==> config.mk <==
export PLATFORM = ihp-sg13g2
export DESIGN_NAME = ddr3_fastpath_fifo
export DESIGN_NICKNAME = d
export VERILOG_FILES = /design/src/rtl/ddr3_fastpath_fifo.sv
export SDC_FILE = /design/constraint.sdc
export NUM_CORES = 1
export LEC_CHECK = 0
export ABC_AREA = 1
export BUFFER_PORTS_ARGS = -buffer_cell sg13g2_buf_4
export CAP_MARGIN = 5
export CORE_ASPECT_RATIO = 0.8
export CORE_MARGIN = 22
export CORE_UTILIZATION = 65
export CTS_CLUSTER_SIZE = 4
export DETAILED_ROUTE_END_ITERATION = 10
export GPL_ROUTABILITY_DRIVEN = 0
export PLACE_DENSITY = 0.9
export SLEW_MARGIN = 30
export SYNTH_ARGS = -nofsm -noshare
export SYNTH_HDL_FRONTEND = slang
export SYNTH_SLANG_ARGS = --single-unit
==> constraint.sdc <==
create_clock -name clock -period 4.4 [get_ports clock]
set_clock_uncertainty 0.05 [all_clocks]
set_input_delay 0.22 -clock clock [delete_from_list [all_inputs] [get_ports clock]]
set_output_delay 0.22 -clock clock [all_outputs]
set_load 0.01 [all_outputs]
==> src/rtl/ddr3_fastpath_fifo.sv <==
// ddr3_fastpath_fifo: admits one AXI read burst at a time to the DDR3 fast path once the
// whole burst fits in the beat FIFO, then replays buffered beats to the master.
module ddr3_fastpath_fifo #(
    parameter int WIDTH = 32,
    parameter int REQID = 4,
    parameter int ADDRS = 23,
    parameter int DEPTH = 16
) (
    input  logic             clock,
    input  logic             reset_n,
    input  logic             s_arvalid_i,
    output logic             s_arready_o,
    input  logic [ADDRS-1:0] s_araddr_i,
    input  logic [REQID-1:0] s_arid_i,
    input  logic [7:0]       s_arlen_i,
    input  logic [1:0]       s_arburst_i,
    output logic             s_rvalid_o,
    input  logic             s_rready_i,
    output logic [WIDTH-1:0] s_rdata_o,
    output logic [1:0]       s_rresp_o,
    output logic [REQID-1:0] s_rid_o,
    output logic             s_rlast_o,
    output logic             m_arvalid_o,
    input  logic             m_arready_i,
    output logic [ADDRS-1:0] m_araddr_o,
    output logic [REQID-1:0] m_arid_o,
    output logic [7:0]       m_arlen_o,
    output logic [1:0]       m_arburst_o,
    input  logic             m_rvalid_i,
    output logic             m_rready_o,
    input  logic [WIDTH-1:0] m_rdata_i,
    input  logic [1:0]       m_rresp_i,
    input  logic [REQID-1:0] m_rid_i,
    input  logic             m_rlast_i,
    output logic             err_ovf_o,
    output logic             err_last_o
);
    localparam int CW = $clog2(DEPTH) + 1;
    localparam int AW = $clog2(DEPTH);
    localparam int PW = REQID + 3 + WIDTH;

    typedef enum logic [1:0] {IDLE, REQ, DATA, ERR} state_t;

    state_t          state;
    logic [7:0]      beats;
    logic [CW-1:0]   mem_cnt, count, free;
    logic [AW-1:0]   wr_ptr, rd_ptr;
    logic [PW-1:0]   mem [DEPTH];
    logic [PW-1:0]   out_word, push_word;
    logic [8:0]      need;
    logic            beat, push, room, do_push, pop, load, mem_rd, bypass;

    assign {s_rid_o, s_rresp_o, s_rlast_o, s_rdata_o} = out_word;

    always_comb begin
        count = mem_cnt + CW'(s_rvalid_o);
        free = CW'(DEPTH) - count;
        need = 9'(s_arlen_i) + 9'd1;
        room = count != CW'(DEPTH);
        s_arready_o = reset_n && state == IDLE && (int'(need) <= int'(free) || int'(need) > DEPTH);
        beat = m_rready_o & m_rvalid_i;
        push = beat | (state == ERR & room);
        push_word = beat ? {m_rid_i, m_rresp_i, beats == 8'd0, m_rdata_i}
                         : {m_arid_o, 2'b10, beats == 8'd0, {WIDTH{1'b0}}};
        do_push = push & room;
        pop = s_rvalid_o & s_rready_i;
        load = !s_rvalid_o | pop;
        mem_rd = load & (mem_cnt != '0);
        // an empty FIFO feeds the output register directly so a beat appears one cycle later
        bypass = load & (mem_cnt == '0) & do_push;
    end

    always_ff @(posedge clock or negedge reset_n) begin
        if (!reset_n) begin
            state <= IDLE;
            beats <= '0;
            m_araddr_o <= '0;
            m_arid_o <= '0;
            m_arlen_o <= '0;
            m_arburst_o <= '0;
            m_arvalid_o <= 1'b0;
            m_rready_o <= 1'b0;
            err_last_o <= 1'b0;
        end else begin
            case (state)
                IDLE: if (s_arvalid_i && s_arready_o) begin
                    m_araddr_o <= s_araddr_i;
                    m_arid_o <= s_arid_i;
                    m_arlen_o <= s_arlen_i;
                    m_arburst_o <= s_arburst_i;
                    beats <= s_arlen_i;
                    if (int'(need) > DEPTH) begin
                        state <= ERR;
                    end else begin
                        state <= REQ;
                        m_arvalid_o <= 1'b1;
                        m_rready_o <= 1'b1;
                    end
                end
                REQ, DATA: begin
                    if (state == REQ && m_arready_i) begin
                        state <= DATA;
                        m_arvalid_o <= 1'b0;
                    end
                    if (beat) begin
                        if (m_rlast_i != (beats == 8'd0)) err_last_o <= 1'b1;
                        beats <= beats - 8'd1;
                        if (beats == 8'd0) begin
                            state <= IDLE;
                            m_arvalid_o <= 1'b0;
                            m_rready_o <= 1'b0;
                        end
                    end
                end
                ERR: if (do_push) begin
                    beats <= beats - 8'd1;
                    if (beats == 8'd0) state <= IDLE;
                end
                default: state <= IDLE;
            endcase
        end
    end

    always_ff @(posedge clock or negedge reset_n) begin
        if (!reset_n) begin
            mem_cnt <= '0;
            wr_ptr <= '0;
            rd_ptr <= '0;
            s_rvalid_o <= 1'b0;
            out_word <= '0;
            err_ovf_o <= 1'b0;
        end else begin
            if (push && !room) err_ovf_o <= 1'b1;
            if (do_push && !bypass) wr_ptr <= wr_ptr + 1'b1;
            if (mem_rd) rd_ptr <= rd_ptr + 1'b1;
            mem_cnt <= mem_cnt + CW'(do_push & !bypass) - CW'(mem_rd);
            if (load) begin
                s_rvalid_o <= mem_rd | bypass;
                if (mem_rd) out_word <= mem[rd_ptr];
                else if (bypass) out_word <= push_word;
            end
        end
    end

    always_ff @(posedge clock) begin
        if (do_push && !bypass) mem[wr_ptr] <= push_word;
    end

    always_ff @(posedge clock) begin
        if (reset_n) assert (!push || room);
    end
endmodule
After elaboration in Yosys (flattened, before gate mapping)
Memories as Yosys holds them, arrays and structs flattened. Cells that the tools add are included. W data, S select, Z words.

Bits in registers: 104. Bits in writable memories: 624. Output and inout bits: 82. Word-level logic and storage cells: 98. Memories: 1.

Order comparisons: 2. Reduce and logical (&&, ||, !) cells: 24. Bitwise gates (word level): 11. Equality and inequality tests: 11. Mux-type cells: 26. Add/sub/neg operators: 8.

Memory list: mem (words 16, width 39, rd ports 1, clocked after Yosys merged registers in 0, write ports 1, line 48) `logic [PW-1:0] mem [DEPTH];`.

Operators by type and width (number): $mux W39 (3); $mux W8 (3); $pmux W8 S3 (1); $mux W2 (7); $reduce_and A3 Y1 (4); $add A5 B1 Y5 (2); $add A8 B1 Y9 const B (1); $gt A9 B5 Y1 const B (1); $le A9 B5 Y1 (1); $mux W1 (9); $add A4 B1 Y4 const B (2); $and A1 B1 Y1 (8); $logic_not A8 Y1 (1); $ne A2 B2 Y1 const B (4); $sub A8 B1 Y8 const B (1); $logic_and A1 B1 Y1 (6); $pmux W2 S3 (1); $logic_not A5 Y1 (1); $ne A5 B5 Y1 const B (1); $reduce_and A5 Y1 (1); $reduce_bool A5 Y1 (1); $sub A5 B1 Y5 (1); $sub A5 B5 Y5 const A (1); $eq A2 B2 Y1 const B (2); other kinds (11) (19).

Depth between registers and ports, before layout
Gate-level depths: netlist of the first run.

Depth in word-level cells: 10. Mapped depth: 19. Gate-level depth less buffers: 15.

Worst setup path after synthesis of the first run
OpenSTA, ideal clock, no wires.

Kind: reg2reg. Start point: register mem_cnt[0]. End point: memory mem[7][24] (netlist bit). Clock period less this slack: 1.594 ns. Stages on the path, launching flop included: 17. Setup slack: 2.806 ns. Data arrival time: 1.416 ns. Path through: dfrbpq_1 -> buf_8 -> nand2_2 -> nor2_2 -> nand2_2 -> xnor2_1 -> nand2_2 -> nand2_2 -> nor2_2 -> buf_8 -> nand3_1 -> buf_2 -> nor2_1 -> buf_4 -> buf_8 -> buf_8 -> a21oi_1.

Longest elaborated chain between the ends: 10.

Ends and longest elaborated chain: start, declared (line 46) `logic [CW-1:0] mem_cnt, count, free;`; start signal, assigned (line 136) `mem_cnt <= mem_cnt + CW'(do_push & !bypass) - CW'(mem_rd);`; $add A5 B1 Y5 (line 56) `count = mem_cnt + CW'(s_rvalid_o);`; $ne A5 B5 Y1 (line 59) `room = count != CW'(DEPTH);`; $and A1 B1 Y1 (line 62) `push = beat | (state == ERR & room);`; $or A1 B1 Y1 (line 62); $and A1 B1 Y1 (line 65) `do_push = push & room;`; $and A1 B1 Y1 (line 70) `bypass = load & (mem_cnt == '0) & do_push;`; $logic_not A1 Y1 (line 146) `if (do_push && !bypass) mem[wr_ptr] <= push_word;`; $logic_and A1 B1 Y1 * (line 146); $mux W1 * (line 146); $mux W1 (implied by the code) * (line 146); end, declared (line 48).

Every way passes the cells marked *; elsewhere a longest branch is shown, timed or not.

Final worst setup path of the first run
Start point: register mem_cnt[1]. End point: memory mem[3][21] (netlist bit).

Same word-level chain as after synthesis.

==> out/qor.csv, run 1 <==
metric,value,unit
outcome,finished with violations,
failing checks,max-fanout violations,
Post-CTS Resized,0,
cts hold-fix bufs,38,
Routed Metal2 length,87100,um
Tcrit/Tclk final,82.6,%
Overflow after GRT,0,
Critical Path Fanout Max,8,
well tap count,0,
CP Capture Type,flip-flop,
Final Setup Violations,0,
synth warn,1,
Pleak,1910,nW
Die W,393,um
Vias/cell,8.10,
largest net degree at the start of global routing,17,
Clock Latency Late Sink,0.41,ns
WP data required,4.61,ns
Tightest Pin Transition,0.726,ns
CTS tree,built,
Tot GR Track Use,22.9,%
clk sinks,728,
mean area per synthesized cell,16.6,um^2
pwr dens,426,nW/um^2
Post-CTS Setup Inserts,0,
Max Cap Viol,0,
Final min period,3.63,ns
Die Y,323,um
antenna violations before repair,0,
sequential fraction of the synthesis area,56.3,%
Place WS,1.58,ns
Max Fclk,0.275,GHz
DR WL Metal4,56500,um
clock slew at reported path FFs,0.02,ns
maximum clock path buffer count,4,
Residual DRC,0,
Via Count,40231,
FP Rows,73,
post-route cell area,80700,um^2
Post-DP Area,69100,um^2
post-synth top area share,56.3,%
"most common cell after layout, fill and taps aside",dfrbpq_1,
Slew Limit Fails,0,
full die area,127000,um^2
RSZ-0062 raised after global routing,false,
Metal3 routed WL,83000,um
CP Class,flip-flop to flip-flop,
Post-Synthesis Cells,3820,
CP Launch Type,flip-flop,
first-pass GRT wire length,327000,um
Netlist Area Pre-Place,63400,um^2
Clk Tree Root Cell,buf_16,
CP arrival,3.84,ns
Cells after DPL,4687,
Final Hold Viols,0,
htree depth,5,
pins over their fanout limit,1,
number of global-route vias before repair,37031,
Synth cell types,31,
CTS buffer count,231,
fin cells,4966,
diode count,0,
DRT antenna net count,0,
VDD IR max,9.66,mV
Core Area,96300,um^2
port buffer count,163,
most frequent cells in the layout,"dfrbpq_1 (728), tiehi (624), nand2_1 (596)",
Area growth syn-to-layout,27.2,%
hold slack,0.0648,ns
Ports,164,
setup TNS,0,ns
initial DRC count,6733,
DP Wirelength,106000,um
top post-synthesis cells by area,"dfrbpq_1 (56%), o21ai_1 (7.4%), a21oi_1 (6.8%)",
Initial Utilization,65.8,%
layout cell share with drive strength beyond 1,8.74,%
Avg WL per Cell,46.4,um
"FF+latch count, synth",728,
nets,5040,
final setup margin,0.767,ns
Detailed Route WL,230000,um
number of detailed-route iterations in the first pass,5,
slew margin rel.,71.1,%
cell taking the most area after synthesis,dfrbpq_1,
Worst Hold Class,primary input to flip-flop,
[critical path, cell delays in order, from the launching register on]
cell and delay [ns]:
dfrbpq_1 0.25, buf_1 0.24, nand2_2 0.12, nor2_2 0.14, xnor2_1 0.19, nor2_2 0.08
nand2_2 0.07, nand2_2 0.11, nor2_2 0.21, nand3_1 0.31, nor2_1 0.61, buf_1 0.32
buf_1 0.29, buf_1 0.25, nor2_1 0.12, a21oi_1 0.13
[final cells by class]
type / instances / area [um^2]
clock buffers: 241 / 10900
fillers: 2239 / 15600
inverters: 158 / 869
multi-input cells: 2550 / 22300
flip-flops and latches: 728 / 35700
tie cells: 624 / 4530
repair buffers: 665 / 6360
[through the flow]
step	utilization (%)	total power [W]
6_report	83.8	0.0343
2_1_floorplan	-	0.0184
5_1_grt	83.8	0.0348
4_1_cts	83.8	0.0329
3_5_place_dp	71.8	0.0208
3_3_place_gp	71.8	0.0204
[power breakdown]
group	internal (W)	total, W	switching [W]
sequential	0.0129	0.0144	0.00149
combinational	0.00263	0.00879	0.00615
clock	0.00794	0.0111	0.00320
total	0.0235	0.0343	0.0108
[state kept, by name (all words and copies together) (netlist names), 4 cells and up]
register / count
m_araddr_o: 23
rd_ptr: 4
wr_ptr: 4
m_arid_o: 4
out_word: 39
mem: 624
m_arlen_o: 8
mem_cnt: 5
beats: 8
[logic make-up (layout without fill, tap and decap cells)]
group                  count (synthesis)  after routing  synth area share (%)
flip-flops                           728            728                  56.3
AND/OR/NAND/NOR                     1410           1410                  17.8
buffers and inverters                541           1064                  8.55
XOR/XNOR                              19             19                 0.435
AO/OA/AOI/OAI                       1087           1087                  16.0
multiplexers                          34             34                 0.973
other                                  1            624                0.0114
[per-layer routing]
layer / vias to the layer above / track usage, % / part of all wire (%)
Metal4: 619 / 11.1 / 24
Metal3: 6202 / 29.6 / 36
Metal5: - / 0.211 / 1.7
Metal1: 15023 / - / -
Metal2: 18387 / 54.8 / 38
[synth_stat cells]
library cell and n:
or2_1 1, nand2_2 13, inv_2 2, nor3_2 2
inv_4 1, nand3b_1 3, nand4_1 13, xnor2_1 16
nor2b_1 10, and2_1 2, a22oi_1 66, nor4_1 1
a21oi_1 477, buf_1 210, dfrbpq_1 728, tiehi 1
mux2_1 34, buf_2 39, a21o_1 2, nor3_1 14
nand2_1 596, nand2b_1 176, o21ai_1 515, buf_8 80
a221oi_1 27, nand3_1 286, inv_1 155, nor2_2 6
nor2_1 287, xor2_1 3, buf_4 54
[path summary, 6_finish.rpt]
path	start	endpoint	slack, ns	cells after the start
max	mem_cnt[1]	mem[3][21]	0.77	15
min	s_arlen_i[3]	m_arlen_o[3]	0.06	3
max reg2reg	mem_cnt[1]	mem[3][21]	0.77	15
min reg2reg	mem[13][11]	mem[13][11]	0.23	2
max in group asynchronous	reset_n	out_word[12]	2.34	7
min in group asynchronous	reset_n	m_arlen_o[4]	0.34	2
(Power assumes the default switching activity.)
==> run 2: changes to the inputs <==
- ABC_AREA: 1 -> 0
- CORE_UTILIZATION: 65 -> 61
- PLACE_DENSITY: 0.9 -> 0.86
- clock period: 4.4 -> 3.6 ns (I/O delays scaled with it)
==> run 2 against run 1 <==
- the flow still finishes with violations (max-fanout violations)
- via count down 19%
- clock power up 22%
- worst hold slack gained 0.0063 ns
- maximum frequency grew 22%
- cell count down 14%
- die area increased by 5.3%
- sequential share of layout area increased by 0.31 points
- setup slack got worse by 0.14 ns
- first-iteration DRC count fell by 38%
- register-to-register slack lost 0.14 ns
- count of clock-buffer cells in the layout unchanged
- critical endpoint is now mem[3][29]
- largest cell class unchanged
- largest power group unchanged
==> out/qor.csv, run 2 <==
metric,value,unit,change
outcome,finished with violations,,
failing checks,max-fanout violations,,
Final Setup Violations,0,,unchanged
largest registers,"mem: 624 flops, out_word: 39 flops, m_araddr_o: 23 flops",,
CP Class,flip-flop to flip-flop,,
CTS buffer count,231,,unchanged
largest net degree at the start of global routing,17,,unchanged
Netlist Area Pre-Place,63100,um^2,-0.50%
Ports,164,,unchanged
Final min period,2.98,ns,-0.657 ns
Max Cap Viol,0,,unchanged
number of global-route vias before repair,30857,,-17%
Pleak,2230,nW,+16%
well tap count,0,,unchanged
number of detailed-route iterations in the first pass,5,,unchanged
CP Capture Type,flip-flop,,
Die Y,332,um,+2.6%
Synth Flop Type,dfrbpq_1,,
CP arrival,3.19,ns,-0.65 ns
synth warn,1,,unchanged
"most common cell after layout, fill and taps aside",dfrbpq_1,,
Clock Latency Late Sink,0.41,ns,about the same
port buffer count,163,,unchanged
Cells after DPL,3946,,-16%
WP data required,3.82,ns,-0.79 ns
mean area per synthesized cell,20.4,um^2,+23%
antenna violations before repair,0,,unchanged
busiest grt layer,Metal2,,
layout cell share with drive strength beyond 1,10.2,%,+1.4 points
Critical Path Fanout Max,8,,unchanged
CTS tree,built,,
FP Rows,75,,+2.7%
Top reg by flops,mem,,
Worst R2R Setup Slack,0.62,ns,-0.14 ns
DP Wirelength,91500,um,-13%
Residual DRC,0,,unchanged
reg2reg end,mem[3][29],,
cell taking the most area after synthesis,dfrbpq_1,,
Avg WL per Cell,44.2,um,-4.7%
Post-CTS Resized,0,,unchanged
reg2reg start,mem_cnt[0],,
Vias/cell,7.67,,-5.3%
Detailed Route WL,188000,um,-18%
post-synth top area share,56.5,%,+0.28 points
Worst Hold Path Cells,3,,unchanged
Via Count,32583,,-19%
Final Hold Viols,0,,unchanged
routing usage on Metal3,22.8,%,-6.8 points
pins over their fanout limit,1,,unchanged
first-pass GRT wire length,271000,um,-17%
Tcrit/Tclk final,82.6,%,+0.091 points
nets,4322,,-14%
htree depth,5,,unchanged
Synth cell types,39,,+26%
clk sinks,728,,unchanged
Area growth syn-to-layout,27.0,%,
cts hold-fix bufs,60,,+58%
GR Util Metal2,45.7,%,-9.1 points
maximum clock path buffer count,4,,unchanged
grt Metal4 use,5.14,%,-6.0 points
clock slew at reported path FFs,0.02,ns,about the same
Slew Limit Fails,0,,unchanged
crit path from,mem_cnt[0],,
Tot GR Track Use,17.7,%,-5.2 points
DRT antenna net count,0,,unchanged
"FF+latch count, synth",728,,unchanged
Clk Tree Root Cell,buf_16,,
cells on worst reg2reg path,11,,-4
Die W,404,um,+2.6%
Overflow after GRT,0,,unchanged
Worst Hold Launch,m_rdata_i[24],,
RSZ-0062 raised after global routing,false,,
diode count,0,,unchanged
Post-CTS Setup Inserts,0,,unchanged
initial DRC count,4150,,-38%
Worst Hold Class,primary input to flip-flop,,
full die area,134000,um^2,+5.3%
pwr dens,439,nW/um^2,+3.2%
Post-Synthesis Cells,3097,,-19%
slew margin rel.,71.1,%,about the same
Max Fclk,0.336,GHz,+22%
Initial Utilization,62.0,%,-3.9 points
sequential fraction of the synthesis area,56.5,%,+0.28 points
CP Launch Type,flip-flop,,
VDD IR max,10.0,mV,+4.0%
Core Area,102000,um^2,+5.7%
filler cell count,2922,,+31%
most frequent cells in the layout,"dfrbpq_1 (728), nand2_1 (698), o21ai_1 (688)",,
top post-synthesis cells by area,"dfrbpq_1 (57%), mux4_1 (10%), o21ai_1 (9.9%)",,
Tightest Pin Transition,0.725,ns,-0.000192 ns
Worst Hold Endpoint,mem[13][24],,
most frequent cell after synthesis,dfrbpq_1,,
max reg flops,624,,unchanged
top post-synthesis cells by count,"dfrbpq_1 (728), nand2_1 (698), o21ai_1 (688)",,
fin cells,4248,,-14%
setup TNS,0,ns,unchanged
-- run 2: cell count changes in the layout (fill, tap and decap cells not counted), sizes merged, moves of 13 or more --
cell         delta
a21oi         -362
nor2          -190
dlygate4sd3    +23
inv           -143
nand2          +94
a221oi         -23
nand3         -274
o21ai         +173
a22oi          -53
mux2           +31
nand2b        -145
and2           +13
mux4          +168
buf            -51
-- run 2: worst max-delay path, stage by stage, from the launching register on --
cell,delay [ns]
dfrbpq_1,0.26
buf_1,0.23
nor4_2,0.09
nand3_1,0.16
nand4_1,0.45
nor3_2,0.28
nand3_1,0.43
buf_1,0.26
buf_1,0.22
buf_1,0.22
nand2_1,0.10
o21ai_1,0.06
-- run 2: area by class of cell --
cell class / instances / area (um^2) / share of cell area (%)
flip-flops and latches: 728 / 35700 / 44.5
multi-input cells: 2003 / 22500 / 28.1
clock buffers: 241 / 10900 / 13.6
repair buffers: 637 / 6380 / 7.97
tie cells: 624 / 4530 / 5.65
inverters: 15 / 83.5 / 0.104
-- run 2: how the worst max path moves through the flow --
stage,endpoint
after global routing,mem[1][31]
final,mem[3][29]
after CTS,mem[1][31]
after global placement,mem[14][31]
after floorplan,mem[8][26]
after detailed placement,mem[5][2]
-- run 2: kinds of logic (layout without fill, tap and decap cells) --
family	Yosys count	count (layout)	synth area share [%]
compound gates	825	825	12.0
simple gates	927	927	11.3
mux	233	233	12.0
buf+inv	365	893	7.76
xor+xnor	18	18	0.414
flops	728	728	56.5
other cells	1	624	0.0115
-- run 2: routing by layer --
| layer | wire length (um) | share of wire [%] | vias to the layer above |
|---|---|---|---|
| Metal5 | 580 | 0.31 | - |
| Metal4 | 31600 | 17 | 69 |
| Metal3 | 69300 | 37 | 3547 |
| Metal2 | 86400 | 46 | 15830 |
| Metal1 | - | - | 13137 |
-- run 2: stage by stage --
step | hold WS, ns | area (um^2) | power, W | worst slack [ns] | util, %
after floorplan | 0.212 | 67600 | 0.0190 | 2.09 | -
after global placement | 0.220 | 68200 | 0.0204 | 1.36 | 67.0
after detailed placement | 0.225 | 68200 | 0.0206 | 1.15 | 67.0
after CTS | 0.00265 | 80100 | 0.0344 | 0.857 | 78.7
after global routing | 0.00982 | 80100 | 0.0358 | 0.543 | 78.7
final | 0.0711 | 80100 | 0.0352 | 0.625 | 78.7
-- run 2: where the power goes --
part / total (W) / switching, W / internal (W)
registers: 0.0142 / 0.000927 / 0.0133
logic: 0.00744 / 0.00382 / 0.00362
clock network: 0.0135 / 0.00381 / 0.00970
==> run 3: changes to the inputs <==
- clock period: 3.6 -> 2.9 ns (I/O delays scaled with it)
==> run 3 against run 2 <==
- the flow still finishes with violations (max-fanout violations)
- maximum frequency rose by 6.4%
- combinational power rose by 26%
- critical path depth fell by 2
- count of clock-buffer cells in the layout did not move
- cell area rose by 0.46%
- core utilization rose by 0.36 points
- setup slack got worse by 0.52 ns
- die area did not move
- register-to-register slack got worse by 0.52 ns
- total power rose by 25%
- global-route usage rose by 0.77 points
- critical path type unchanged
==> out/qor.csv, run 3 (synthesized netlist as in run 2, its figures left out) <==
metric,value,unit,change
setup TNS,0,ns,unchanged
well tap count,0,,unchanged
total power,0.0439,W,+25%
Residual DRC,0,,unchanged
most frequent cells in the layout,"dfrbpq_1 (728), nand2_1 (698), o21ai_1 (688)",,
"most common cell after layout, fill and taps aside",dfrbpq_1,,
port buffer count,163,,unchanged
Via Count,33153,,+1.7%
full die area,134000,um^2,unchanged
FP Rows,75,,unchanged
hold slack,0.0620,ns,-0.00911 ns
Post-CTS Setup Inserts,0,,unchanged
Top reg by flops,mem,,
CTS tree,built,,
DP Wirelength,90500,um,-1.2%
Core Area,102000,um^2,unchanged
Die W,404,um,unchanged
Clock Latency Late Sink,0.41,ns,about the same
max reg flops,624,,unchanged
Die Y,332,um,unchanged
number of global-route vias before repair,31718,,+2.8%
Tightest Pin Transition,0.854,ns,+0.128 ns
Tot GR Track Use,18.5,%,+0.77 points
Detailed Route WL,195000,um,+3.9%
final setup margin,0.105,ns,-0.520 ns
Max Cap Viol,0,,unchanged
Final min period,2.80,ns,-0.180 ns
outcome,finished with violations,,
Vias/cell,7.75,,+1.0%
CP Class,flip-flop to flip-flop,,
Avg WL per Cell,45.6,um,+3.1%
largest registers,"mem: 624 flops, out_word: 39 flops, m_araddr_o: 23 flops",,
nets,4353,,+0.72%
VDD IR max,13.4,mV,+34%
Final Hold Viols,0,,unchanged
WP data required,3.11,ns,-0.71 ns
first-pass GRT wire length,281000,um,+3.5%
Worst Hold Class,primary input to flip-flop,,
DR WL Metal4,36400,um,+15%
cts hold-fix bufs,65,,+8.3%
diode count,0,,unchanged
RSZ-0062 raised after global routing,false,,
fin util,79.1,%,+0.36 points
Overflow after GRT,0,,unchanged
pwr dens,546,nW/um^2,+24%
Ports,164,,unchanged
layout cell share with drive strength beyond 1,10.8,%,+0.58 points
Pleak,2210,nW,-0.54%
Tcrit/Tclk final,96.4,%,+14 points
filler cell count,2872,,-1.7%
htree depth,5,,unchanged
Area growth syn-to-layout,27.6,%,
initial DRC count,4350,,+4.8%
CTS buffer count,231,,unchanged
CP arrival,3.00,ns,-0.19 ns
CP Launch Type,flip-flop,,
maximum clock path buffer count,4,,unchanged
failing checks,max-fanout violations,,
CP Capture Type,flip-flop,,
Initial Utilization,62.0,%,unchanged
largest net degree at the start of global routing,17,,unchanged
Max Fclk,0.358,GHz,+6.4%
clock slew at reported path FFs,0.02,ns,about the same
Final Setup Violations,0,,unchanged
DRT antenna net count,0,,unchanged
Routed Metal2 length,86400,um,about the same
Post-CTS Resized,0,,unchanged
slew margin rel.,66.0,%,-5.1 points
Clk Tree Root Cell,buf_16,,
antenna violations before repair,0,,unchanged
Critical Path Fanout Max,8,,unchanged
Place WS,0.561,ns,-0.587 ns
Metal3 routed WL,71500,um,+3.2%
clk sinks,728,,unchanged
number of detailed-route iterations in the first pass,5,,unchanged
Slew Limit Fails,0,,unchanged
pins over their fanout limit,1,,unchanged
run 3: cell types whose count changed in the layout (fill, tap and decap cells not counted):
| cell | before | now |
|---|---|---|
| buf_2 | 12 | 31 |
| buf_4 | 163 | 171 |
| dlygate4sd3_1 | 61 | 65 |
| buf_1 | 401 | 400 |
| buf_8 | 0 | 1 |
run 3: worst paths after layout:
check / startpoint / end / slack, ns / cells after the start
setup / recovery: mem_cnt[0] / mem[7][29] / 0.10 / 9
hold / removal: m_rresp_i[1] / mem[13][34] / 0.06 / 3
setup reg to reg: mem_cnt[0] / mem[7][29] / 0.10 / 9
hold reg to reg: mem[14][16] / mem[14][16] / 0.23 / 2
max in group asynchronous: reset_n / out_word[1] / 1.35 / 6
min in group asynchronous: reset_n / m_arlen_o[7] / 0.29 / 2
run 3: metrics by stage:
step	cells	cell area, um^2
after detailed placement	3973	68500
final	4279	80500
after CTS	4279	80500
after global routing	4279	80500
after global placement	3973	68500
after floorplan	3720	67600
run 3: where the power goes:
part	switching [W]	internal (W)
Sequential	0.00120	0.0165
Clock	0.00476	0.0120
Combinational	0.00486	0.00455
run 3: area by class of cell:
cell class | count | area [um^2] | share of cell area (%)
Multi-Input combinational cell | 2003 | 22500 | 28.0
Inverter | 15 | 83.5 | 0.104
Clock buffer | 241 | 10900 | 13.6
Tie cell | 624 | 4530 | 5.63
Sequential cell | 728 | 35700 | 44.3
Timing Repair Buffer | 668 | 6750 | 8.39
run 3: layer usage:
layer	GRT usage (%)	vias to the layer above	share of wire, %
Metal5	0.0226	-	0.44
Metal4	6.19	154	19
Metal3	23.9	3855	37
Metal2	46.8	15939	44
Metal1	-	13205	-
run 3: critical path: stages (launching register included):
cell and delay [ns]:
dfrbpq_1 0.25, buf_1 0.24, nor4_2 0.11, nand3_1 0.13, nand4_1 0.42, nor3_2 0.27, nand2b_1 0.56, buf_1 0.26
buf_1 0.19, o21ai_1 0.15
